`src/rtl/microwave_timer.sv`:
```
// BCD MM:SS cook timer: keypad digits shift in while the magnetron is off,
// and the count decrements once per TICKS_PER_SEC clocks while mag_on is high.
module microwave_timer #(
    parameter int TICKS_PER_SEC = 100,
    parameter int PRESC_W       = 7
) (
    input  logic       clk,
    input  logic       reset,
    input  logic       mag_on,
    input  logic       clearn,
    input  logic       key_valid,
    input  logic [3:0] key_digit,
    output logic [3:0] sec_ones,
    output logic [3:0] sec_tens,
    output logic [3:0] min_ones,
    output logic [3:0] min_tens,
    output logic       timer_done,
    output logic       running
);

    typedef enum logic [1:0] {
        IDLE  = 2'd0,
        ARMED = 2'd1,
        RUN   = 2'd2
    } state_t;

    state_t             state, state_next;
    logic [PRESC_W-1:0] presc, presc_next;
    logic [3:0]         sec_ones_next, sec_tens_next, min_ones_next, min_tens_next;
    logic               count_zero, next_zero, key_ok, tick;

    assign count_zero = (sec_ones == 4'd0) && (sec_tens == 4'd0) &&
                        (min_ones == 4'd0) && (min_tens == 4'd0);
    assign key_ok     = key_valid && !mag_on && (key_digit <= 4'd9);
    assign tick       = mag_on && !count_zero &&
                        (presc == PRESC_W'(TICKS_PER_SEC - 1));
    assign running    = (state == RUN);

    // Priority: clear, then key entry, then the per-second borrow chain.
    always_comb begin
        sec_ones_next = sec_ones;
        sec_tens_next = sec_tens;
        min_ones_next = min_ones;
        min_tens_next = min_tens;
        presc_next    = presc;

        if (!clearn) begin
            sec_ones_next = 4'd0;
            sec_tens_next = 4'd0;
            min_ones_next = 4'd0;
            min_tens_next = 4'd0;
            presc_next    = '0;
        end else if (key_ok) begin
            min_tens_next = min_ones;
            min_ones_next = sec_tens;
            sec_tens_next = sec_ones;
            sec_ones_next = key_digit;
        end else if (tick) begin
            presc_next = '0;
            if (sec_ones != 4'd0) begin
                sec_ones_next = sec_ones - 4'd1;
            end else begin
                sec_ones_next = 4'd9;
                if (sec_tens != 4'd0) begin
                    sec_tens_next = sec_tens - 4'd1;
                end else begin
                    sec_tens_next = 4'd5;
                    if (min_ones != 4'd0) begin
                        min_ones_next = min_ones - 4'd1;
                    end else begin
                        min_ones_next = 4'd9;
                        min_tens_next = min_tens - 4'd1;
                    end
                end
            end
        end else if (mag_on && !count_zero) begin
            presc_next = presc + PRESC_W'(1);
        end

        next_zero = (sec_ones_next == 4'd0) && (sec_tens_next == 4'd0) &&
                    (min_ones_next == 4'd0) && (min_tens_next == 4'd0);

        // The state follows the next count, so reaching zero and clearing both land in IDLE.
        if (!clearn || next_zero)
            state_next = IDLE;
        else if (mag_on)
            state_next = RUN;
        else
            state_next = ARMED;
    end

    always_ff @(posedge clk or posedge reset) begin
        if (reset) begin
            state      <= IDLE;
            presc      <= '0;
            sec_ones   <= 4'd0;
            sec_tens   <= 4'd0;
            min_ones   <= 4'd0;
            min_tens   <= 4'd0;
            timer_done <= 1'b1;
        end else begin
            state      <= state_next;
            presc      <= presc_next;
            sec_ones   <= sec_ones_next;
            sec_tens   <= sec_tens_next;
            min_ones   <= min_ones_next;
            min_tens   <= min_tens_next;
            timer_done <= next_zero;
        end
    end

endmodule

```
`config.mk`:
```
export PLATFORM = ihp-sg13g2
export DESIGN_NAME = microwave_timer
export DESIGN_NICKNAME = d
export VERILOG_FILES = /design/src/rtl/microwave_timer.sv
export SDC_FILE = /design/constraint.sdc
export NUM_CORES = 1
export LEC_CHECK = 0
export ABC_AREA = 1
export BUFFER_PORTS_ARGS = -buffer_cell sg13g2_buf_2
export CORE_UTILIZATION = 45
export CTS_CLUSTER_DIAMETER = 100
export CTS_CLUSTER_SIZE = 6
export DETAILED_ROUTE_END_ITERATION = 8
export PLACE_DENSITY = 0.72
export SETUP_SLACK_MARGIN = 0.5
export SLEW_MARGIN = 20
export SYNTH_ARGS = -nofsm -noshare
export SYNTH_HDL_FRONTEND = slang
export SYNTH_SLANG_ARGS = --single-unit
```
`constraint.sdc`:
```
create_clock -name clk -period 1.7 [get_ports clk]
set_input_delay 0.255 -clock clk [delete_from_list [all_inputs] [get_ports clk]]
set_output_delay 0.255 -clock clk [all_outputs]
set_load 0.1 [all_outputs]
```
==> metrics.cfg, run 1 <==
[routing]
drc=0
vias=1731
wl_mm=6.36
ant_nets=0
initialDrtViolationCount=99
dr.pass1.iters=6
wl_per_cell_um=20.3
vias_per_cell=5.53

[clock_tree]
cts_buffer_depth=2
cts_sinks=26
cts_tree=built
htreeDepth=2
cts_root_buf=buf_4
clock_latency_ns=0.20
numCtsBuffers=5
path_clk_slew_ns=0.05

[pwr]
leakage_nw=163
vdd_drop_max_v=0.00460
power_mw=1.43
power_density_nw_per_um2=382

[setup_path]
cp-start-kind=register
path_class=reg -> reg
end_kind=register
crit_path_max_incr_delay_ns=0.20
arrival_ns=1.64
crit_chain=nand2_2, inv_2, nand2_2, nor2_2, nand4_1, buf_2, nor2_2, nand4_1, o21ai_1, nand2_1, nand2_1, nand3_1, nor2_2, nor2b_1
crit_fanout=4
cpLargestDelayFamily=simple AND/OR/NAND/NOR gates
worst_path_max_delay_cell=dfrbpq_2
crit_buf_inv=2
crit_top_cell=nor2_2
crit_required_ns=1.79

[grt]
grt_pass1_vias=1701
gr-total-overflow=0
busiest_layer=Metal2
grt_first_pass_wirelength_mm=9.70
grt_max_degree=9
metal2_usage_pct=14.9
grt.total_usage_pct=6.37
grt_use_metal3_pct=10.9
metal4_usage_pct=0.246
antenna_found_initial=0

[die]
num_rows=20
core_um2=6020
initial_core_util_pct=48.2
die_h_um=115
taps=0
fp.dieArea_um2=13300
die_w_um=115
ioPinCount=27

[placed_design]
post-dp-hpwl_mm=4.42
port_buffers=26
gp_congestion=0.479
dp_slack_ns=0.0969

[layout]
final_util_pct=62.2
mostFrequentLayoutCells=buf_1, inv_1, buf_2
nFillCells=333
drive_above_1_share_pct=32.6
antenna_cells=0
area_delta_synth_final_pct=29.1
layout_commonest_cell=buf_1
nNetsFinal=321

[min_path]
hp-class=in -> reg

[sta]
fin_skew_ns=0.00591
rsz0062_at_grt=true
drv_fanout=0
finalSetupTns_ns=0
fin_ws_ns=0.150
maxSlewViolCount=0
hold-worst-slack_ns=0.229
timing.final.crit_share_pct=91.1
worst_slew_pin_slew_ns=0.220
setup_violations=0
worst_slew_margin_rel_pct=91.2
fmaxAchievable_ghz=0.645
period_minus_slack_ns=1.55
hold_violations=0

[synth]
postSynthCellCount=222
synth-seq-area-share_pct=43.9
ys_types=24
syn-cell-area_um2=2900
ys_seq_elements=26
synth_area_per_cell_um2=13.1
synthesis.nets=231
yosysWarnings=1

[run_status]
status=complete, no violations

[run]
drv_cap=0

report_power, final:
part           internal (mW)  switching, mW
Clock                  0.119          0.133
Combinational         0.0853          0.207
Sequential             0.872         0.0147
cell usage after synthesis:
| cell type | instances | area (um^2) |
|---|---|---|
| buf_8 | 1 | 23.6 |
| and2_1 | 2 | 18.1 |
| a21oi_1 | 15 | 136 |
| a21oi_2 | 1 | 14.5 |
| nor4_1 | 1 | 10.9 |
| nand4_1 | 5 | 54.4 |
| buf_1 | 1 | 7.26 |
| nor2_2 | 11 | 120 |
| nor3_1 | 5 | 45.4 |
| nand2b_2 | 1 | 14.5 |
| xnor2_1 | 3 | 43.5 |
| o21ai_1 | 15 | 136 |
| nand2_2 | 5 | 54.4 |
| inv_2 | 1 | 7.26 |
| nand3b_1 | 1 | 12.7 |
| inv_1 | 40 | 218 |
| dfrbpq_1 | 26 | 1270 |
| nor2_1 | 20 | 145 |
| nand2_1 | 40 | 290 |
| a21o_1 | 3 | 38.1 |
| buf_4 | 2 | 29.0 |
| nand2b_1 | 2 | 18.1 |
| nand3_1 | 15 | 136 |
| nor2b_1 | 6 | 54.4 |
worst paths after layout:
| check | slack [ns] | end | from | cells after the start |
|---|---|---|---|---|
| worst max-delay path | 0.15 | state[1]$_DFF_PP0_ | presc[1]$_DFFE_PP0P_ | 14 |
| worst min-delay path | 0.23 | sec_ones[1]$_DFF_PP0_ | clearn | 3 |
| worst max register to register | 0.15 | state[1]$_DFF_PP0_ | presc[1]$_DFFE_PP0P_ | 14 |
| worst min register to register | 0.30 | presc[4]$_DFFE_PP0P_ | presc[4]$_DFFE_PP0P_ | 1 |
| max in group asynchronous | 1.00 | min_tens[0]$_DFF_PP0_ | reset | 3 |
| min in group asynchronous | 0.42 | presc[3]$_DFFE_PP0P_ | reset | 2 |
kinds of logic after synthesis:
group           share of synthesized area [%]
buf+inv                                  9.82
compound gates                           11.2
flops                                    43.9
xor+xnor                                 1.50
simple gates                             33.6
state kept, by name, indices dropped and copies added (netlist names):
name and cells:
min_ones 4, min_tens 4, presc 7, sec_ones 4, sec_tens 4, state 2
timer_done 1
tightest hold or removal path: stages:
cell and delay, ns:
buf_2 0.08, nand2_1 0.04, inv_1 0.03
final cells by class:
cell class,count,area [um^2],share of cell area [%]
Clock buffer,6,79.8,2.13
Clock inverter,2,10.9,0.291
Inverter,41,234,6.25
Multi-Input combinational cell,151,1420,37.8
Sequential cell,26,1310,35.0
Timing Repair Buffer,87,691,18.5
metrics by stage:
step	cell area, um^2	instances
final	3740	313
after global routing	3740	313
after floorplan	2960	222
after CTS	3540	291
after detailed placement	3240	258
after global placement	3240	258
routing by layer:
layer	share of wire, %	routed length, um	vias to the layer above
Metal5	0.22	14	-
Metal4	6.0	379	2
Metal3	44	2820	74
Metal2	49	3140	755
Metal1	-	-	900
what timing repair did:
item	CTS	global route
setup endpoints to repair	15	23
setup buffers	25	22
hold buffers	0	0
hold endpoints to repair	0	0
resized for setup	12	17
pin swaps	10	12
Power figures use the tool's default switching activity.
==> run 2: changes to the inputs <==
--- a/config.mk
+++ b/config.mk
@@ -7,11 +7,13 @@
 export LEC_CHECK = 0
 export ABC_AREA = 1
 export BUFFER_PORTS_ARGS = -buffer_cell sg13g2_buf_2
-export CORE_UTILIZATION = 45
+export CELL_PAD_IN_SITES_DETAIL_PLACEMENT = 1
+export CELL_PAD_IN_SITES_GLOBAL_PLACEMENT = 1
+export CORE_UTILIZATION = 43
 export CTS_CLUSTER_DIAMETER = 100
 export CTS_CLUSTER_SIZE = 6
 export DETAILED_ROUTE_END_ITERATION = 8
-export PLACE_DENSITY = 0.72
+export PLACE_DENSITY = 0.86
 export SETUP_SLACK_MARGIN = 0.5
 export SLEW_MARGIN = 20
 export SYNTH_ARGS = -nofsm -noshare
==> run 2 against run 1 <==
The run now ends with negative setup slack unresolved. Critical path depth rose by 2. Via count grew 6.3%. Sequential cell count is the same. Largest cell class unchanged. Highest routed layer is now Metal4.
==> metrics.cfg, run 2 (same netlist as run 1, synthesis figures left out) <==
[run_status]
status=complete, but fails checks
violations=negative setup slack

[layout]
drive_above_1_share_pct=38.7  ; +6.1 points
largest_reg_flops=7  ; unchanged
nNetsFinal=326  ; +1.6%
design_area_um2=3900  ; +4.1%
mostFrequentLayoutCells=buf_1, inv_1, buf_2
final_util_pct=60.2  ; -2.0 points
layout_commonest_cell=buf_1
nFillCells=489  ; +47%
area_delta_synth_final_pct=34.4
regMostFlops=presc
antenna_cells=0  ; unchanged

[setup_path]
crit_top_cell=nor2_2
arrival_ns=1.81  ; +0.17 ns
r2r-start=presc[1]$_DFFE_PP0P_
crit_required_ns=1.78  ; about the same
rrSetupSlack_ns=-0.03  ; -0.18 ns
worst_path_max_delay_cell=dfrbpq_2
cp-start-kind=register
crit_chain=nand2_2, inv_2, nand2_2, nor2_2, nand3_1, buf_4, nor2_2, nand2b_1, nand2_1, a21oi_2, a21oi_1, nand2_1, nor2_2, nand2_2, nor2_2, nor2b_1
crit_fanout=5  ; +1
crit_path_max_incr_delay_ns=0.20  ; about the same
end_kind=register
path_class=reg -> reg
r2r_end=state[1]$_DFF_PP0_
rr_worst_depth=16  ; +2

[routing]
drc=0  ; unchanged
ant_nets=0  ; unchanged
wl_metal2_mm=4.71  ; +50%
vias_per_cell=5.79  ; +4.6%
wl_mm=8.46  ; +33%
top_layer=Metal4
wl_per_cell_um=26.6  ; +31%
metal4_length_um=367  ; -3.2%
dr.pass1.iters=4  ; -2
metal3_length_mm=3.38  ; +20%
vias=1840  ; +6.3%
initialDrtViolationCount=142  ; +43%

[clock_tree]
path_clk_slew_ns=0.05  ; about the same
numCtsBuffers=5  ; unchanged
cts_tree=built
cts_sinks=26  ; unchanged
cts_root_buf=buf_4
htreeDepth=2  ; unchanged
cts_buffer_depth=2  ; unchanged
clock_latency_ns=0.20  ; about the same

[pwr]
leakage_nw=145  ; -11%
power_density_nw_per_um2=377  ; -1.4%
vdd_drop_max_v=0.00478  ; +3.8%

[sta]
worst_slew_pin_slew_ns=0.278  ; +0.0578 ns
hold_violations=0  ; unchanged
fin_skew_ns=0.00840  ; +0.00249 ns
worst_slew_margin_rel_pct=88.9  ; -2.3 points
drv_fanout=0  ; unchanged
fmaxAchievable_ghz=0.579  ; -10%
rsz0062_at_grt=true
setup_violations=3  ; +3
maxSlewViolCount=0  ; unchanged
timing.final.crit_share_pct=102  ; +10 points
fin_ws_ns=-0.0271  ; -0.178 ns
period_minus_slack_ns=1.73  ; +0.178 ns

[die]
core_um2=6480  ; +7.5%
num_rows=21  ; +5.0%
taps=0  ; unchanged
die_h_um=117  ; +1.6%
die_w_um=117  ; +1.6%
fp.dieArea_um2=13700  ; +3.2%
initial_core_util_pct=44.8  ; -3.4 points
ioPinCount=27  ; unchanged

[min_path]
hold_path_end=state[1]$_DFF_PP0_
hold_start=mag_on
hp-class=in -> reg
min_path_cells=2  ; -1

[placed_design]
gp_congestion=0.488  ; +1.9%
port_buffers=26  ; unchanged
placed_cell_area_um2=3210  ; -0.67%
post-dp-hpwl_mm=5.05  ; +14%
dp_slack_ns=-0.0400  ; -0.137 ns

[run]
drv_cap=0  ; unchanged

[grt]
grt.total_usage_pct=7.35  ; +0.98 points
gr-total-overflow=0  ; unchanged
grt_max_degree=9  ; unchanged
grt_first_pass_wirelength_mm=11.3  ; +17%
antenna_found_initial=0  ; unchanged
grt_pass1_vias=1751  ; +2.9%

-- run 2: changes by cell type in the layout (fill, tap and decap cells not counted), moves of 4 or more --
cell / delta
nor2_1: -5
nand2_1: -10
inv_1: -4
nor2_2: +5
buf_1: +5
nand2_2: +10
buf_2: -4
-- run 2: per-stage QoR --
stage / instances / hold slack (ns) / TNS, ns / total power, mW
after floorplan: 222 / 0.280 / 0 / 1.10
after global placement: 255 / 0.293 / 0 / 1.15
after detailed placement: 255 / 0.316 / -0.115 / 1.16
after CTS: 290 / 0.259 / 0 / 1.43
after global routing: 318 / 0.277 / -0.446 / 1.52
final: 318 / 0.292 / -0.0717 / 1.47
-- run 2: per-layer routing --
layer / GRT usage [%] / vias to the layer above
Metal4: 0 / 0
Metal3: 10.4 / 52
Metal1: - / 909
Metal2: 20.3 / 879
Metal5: 0 / -
-- run 2: critical path: cells and delay by family, from the launching register on --
family / cells / cell delay (ns)
simple gates: 12 / 1.07
flops: 1 / 0.20
compound gates: 2 / 0.20
buf+inv: 2 / 0.14
-- run 2: cell type report --
type	count	area [um^2]	share of cell area [%]
Sequential cell	26	1310	33.7
Clock buffer	6	79.8	2.05
Clock inverter	2	10.9	0.279
Multi-Input combinational cell	151	1480	37.9
Timing Repair Buffer	92	767	19.7
Inverter	41	249	6.38
-- run 2: repair_timing --
| item | 4_1_cts | 5_1_grt |
|---|---|---|
| gates resized for setup | 19 | 33 |
| setup buffers | 27 | 28 |
| endpoints found under the setup margin | 18 | 24 |
| pin swaps | 20 | 28 |
| hold buffers | 0 | 0 |
-- run 2: how the worst max path moves through the flow --
stage | slack (ns) | startpoint | cells past startpoint | end
CTS | 0.17 | presc[1]$_DFFE_PP0P_ | 17 | state[1]$_DFF_PP0_
detailed placement | -0.04 | presc[0]$_DFFE_PP0P_ | 15 | timer_done$_DFF_PP1_
floorplan | 0.14 | min_ones[2]$_DFF_PP0_ | 15 | state[0]$_DFF_PP0_
finish | -0.03 | presc[1]$_DFFE_PP0P_ | 16 | state[1]$_DFF_PP0_
global placement | 0.01 | presc[0]$_DFFE_PP0P_ | 15 | state[1]$_DFF_PP0_
global route | -0.15 | presc[3]$_DFFE_PP0P_ | 15 | timer_done$_DFF_PP1_
-- run 2: report_power, final --
part	internal (mW)	total [mW]	switching, mW
registers	0.872	0.886	0.0140
clock network	0.119	0.259	0.140
logic	0.0932	0.325	0.231
total	1.08	1.47	0.385
==> run 3: changes to the inputs <==
--- a/config.mk
+++ b/config.mk
@@ -9,11 +9,12 @@
 export BUFFER_PORTS_ARGS = -buffer_cell sg13g2_buf_2
 export CELL_PAD_IN_SITES_DETAIL_PLACEMENT = 1
 export CELL_PAD_IN_SITES_GLOBAL_PLACEMENT = 1
-export CORE_UTILIZATION = 43
+export CORE_UTILIZATION = 39
 export CTS_CLUSTER_DIAMETER = 100
 export CTS_CLUSTER_SIZE = 6
 export DETAILED_ROUTE_END_ITERATION = 8
-export PLACE_DENSITY = 0.86
+export PLACE_DENSITY = 0.83
+export RECOVER_POWER = 25
 export SETUP_SLACK_MARGIN = 0.5
 export SLEW_MARGIN = 20
 export SYNTH_ARGS = -nofsm -noshare
==> constraint.sdc (replaced) <==
create_clock -name clk -period 1.5 [get_ports clk]
set_input_delay 0.225 -clock clk [delete_from_list [all_inputs] [get_ports clk]]
set_output_delay 0.225 -clock clk [all_outputs]
set_load 0.1 [all_outputs]
==> run 3 against run 2 <==
The flow still finishes with violations (negative setup slack). Count of clock-buffer cells in the layout stayed put. Largest power group unchanged. Global-route usage is 0.14 points lower. Critical endpoint is now state[0]$_DFF_PP0_. Highest routed layer unchanged. Cell count increased by 2.2%.
==> metrics.cfg, run 3 (same netlist as run 1, synthesis figures left out) <==
[run_status]
violations=negative setup slack
status=complete, but fails checks

[placed_design]
post-dp-hpwl_mm=5.35  ; +5.9%
dp_slack_ns=-0.0740  ; -0.0340 ns
placed_cell_area_um2=3440  ; +7.1%
dp_cells=283  ; +11%
port_buffers=26  ; unchanged
gp_congestion=0.455  ; -6.8%

[pwr]
p_comb_share_pct=22.8  ; +0.7 points
power_density_nw_per_um2=410  ; +8.9%
p_sw_mw=0.431  ; +12%
vdd_drop_max_v=0.00494  ; +3.4%
power.share.clock_pct=17.5  ; about the same
swShare_pct=25.6  ; -0.59 points
leakage_nw=176  ; +21%
p_int_mw=1.25  ; +15%
seqPwrFrac_pct=59.7  ; -0.6 points

[setup_path]
crit_fanout=3  ; -2
crit_path_max_incr_delay_ns=0.19  ; about the same
path_class=reg -> reg
worst_path_max_delay_cell=dfrbpq_2
end_kind=register
crit_required_ns=1.59  ; -0.19 ns
arrival_ns=1.71  ; -0.10 ns
crit_chain=inv_2, nand3_1, nor2_2, buf_2, buf_1, buf_1, nand4_1, nand2_1, nand3_1, nand2_1, nand2_1, nor2_1, nand2_2, nor2_2, nand2_2, nor2_2, nor2b_1
cp-start-kind=register

[routing]
drc=0  ; unchanged
wl_per_cell_um=23.6  ; -11%
vias_per_cell=5.66  ; -2.3%
wl_mm=7.69  ; -9.2%
ant_nets=0  ; unchanged
dr.pass1.iters=4  ; unchanged
vias=1838  ; -0.11%
initialDrtViolationCount=100  ; -30%

[layout]
design_area_um2=4090  ; +5.0%
regMostFlops=presc
nFillCells=538  ; +10%
final_util_pct=57.3  ; -2.9 points
fin_cells=325  ; +2.2%
layout_commonest_cell=buf_1
nNetsFinal=333  ; +2.1%
antenna_cells=0  ; unchanged
area_delta_synth_final_pct=41.1
mostFrequentLayoutCells=buf_1, buf_2, inv_1
drive_above_1_share_pct=43.7  ; +5.0 points
largest_reg_flops=7  ; unchanged

[run]
drv_cap=0  ; unchanged

[clock_tree]
cts_buffer_depth=2  ; unchanged
cts_tree=built
cts_sinks=26  ; unchanged
cts_root_buf=buf_4
numCtsBuffers=5  ; unchanged
path_clk_slew_ns=0.05  ; about the same
htreeDepth=2  ; unchanged
cts_hold_buf=0  ; unchanged
clock_latency_ns=0.20  ; about the same

[die]
die_w_um=121  ; +3.5%
initial_core_util_pct=40.6  ; -4.2 points
num_rows=22  ; +4.8%
fp.dieArea_um2=14700  ; +7.1%
core_um2=7150  ; +10%
die_h_um=121  ; +3.5%
taps=0  ; unchanged
ioPinCount=27  ; unchanged

[grt]
gr-total-overflow=0  ; unchanged
grt_max_degree=9  ; unchanged
antenna_found_initial=0  ; unchanged
grt_first_pass_wirelength_mm=11.8  ; +3.8%
grt.total_usage_pct=7.21  ; -0.14 points
grt_pass1_vias=1812  ; +3.5%

[sta]
finalSetupTns_ns=-0.345  ; -0.274 ns
worst_slew_pin_slew_ns=0.239  ; -0.0384 ns
setup_violations=3  ; unchanged
hold_violations=0  ; unchanged
fin_skew_ns=0.00626  ; -0.00214 ns
worst_slew_margin_rel_pct=90.5  ; +1.5 points
drv_fanout=0  ; unchanged
maxSlewViolCount=0  ; unchanged
period_minus_slack_ns=1.62  ; -0.106 ns
timing.final.crit_share_pct=108  ; +6.4 points
rsz0062_at_grt=true
fin_ws_ns=-0.121  ; -0.0935 ns
fmaxAchievable_ghz=0.617  ; +6.6%

[min_path]
hp-class=in -> reg

-- run 3: critical path: cells and delay by family, from the launching register on --
family,cells,cell delay (ns)
AND/OR/NAND/NOR,13,1.05
buffers and inverters,4,0.25
flip-flops,1,0.19
-- run 3: timing repair --
action / 4_1_cts / 5_1_grt
pin swaps: 28 / 18
setup buffers: 24 / 10
gates resized for setup: 49 / 27
endpoints found under the setup margin: 30 / 34
-- run 3: worst paths after layout --
| check | start | end | slack [ns] | cells after the start |
|---|---|---|---|---|
| max in group asynchronous | reset | sec_tens[0]$_DFF_PP0_ | 0.80 | 3 |
| worst max register to register | presc[3]$_DFFE_PP0P_ | state[0]$_DFF_PP0_ | -0.12 | 17 |
| worst min register to register | presc[6]$_DFFE_PP0P_ | presc[6]$_DFFE_PP0P_ | 0.34 | 1 |
| worst min-delay path | mag_on | state[1]$_DFF_PP0_ | 0.22 | 2 |
| worst max-delay path | presc[3]$_DFFE_PP0P_ | state[0]$_DFF_PP0_ | -0.12 | 17 |
| min in group asynchronous | reset | sec_ones[1]$_DFF_PP0_ | 0.39 | 2 |
-- run 3: final cells by class --
type	instances	area, um^2	share of cell area [%]
timing repair buffer	99	922	22.5
clock inverter	2	10.9	0.266
clock buffer	6	79.8	1.95
multi-input combinational	151	1520	37.2
sequential	26	1310	32.0
inverter	41	250	6.12
-- run 3: power groups by stage --
stage          Combinational, mW  Clock, mW  Sequential (mW)
6_report                   0.383      0.295             1.00
5_1_grt                    0.412      0.331             1.00
4_1_cts                    0.354      0.302             1.00
3_5_place_dp               0.319          0             1.01
3_3_place_gp               0.314          0             1.01
2_1_floorplan              0.156          0             1.09
-- run 3: metrics by stage --
step / hold WS (ns) / total power [mW]
after floorplan: 0.280 / 1.24
after global placement: 0.316 / 1.33
after detailed placement: 0.326 / 1.33
after CTS: 0.212 / 1.66
after global routing: 0.213 / 1.75
final: 0.222 / 1.68
-- run 3: metal layers --
layer | global-route usage [%] | up-vias | wire length, um
Metal2 | 20.5 | 845 | 4460
Metal3 | 9.68 | 67 | 2860
Metal1 | - | 926 | -
Metal5 | 0 | - | 0
Metal4 | 0 | 0 | 363
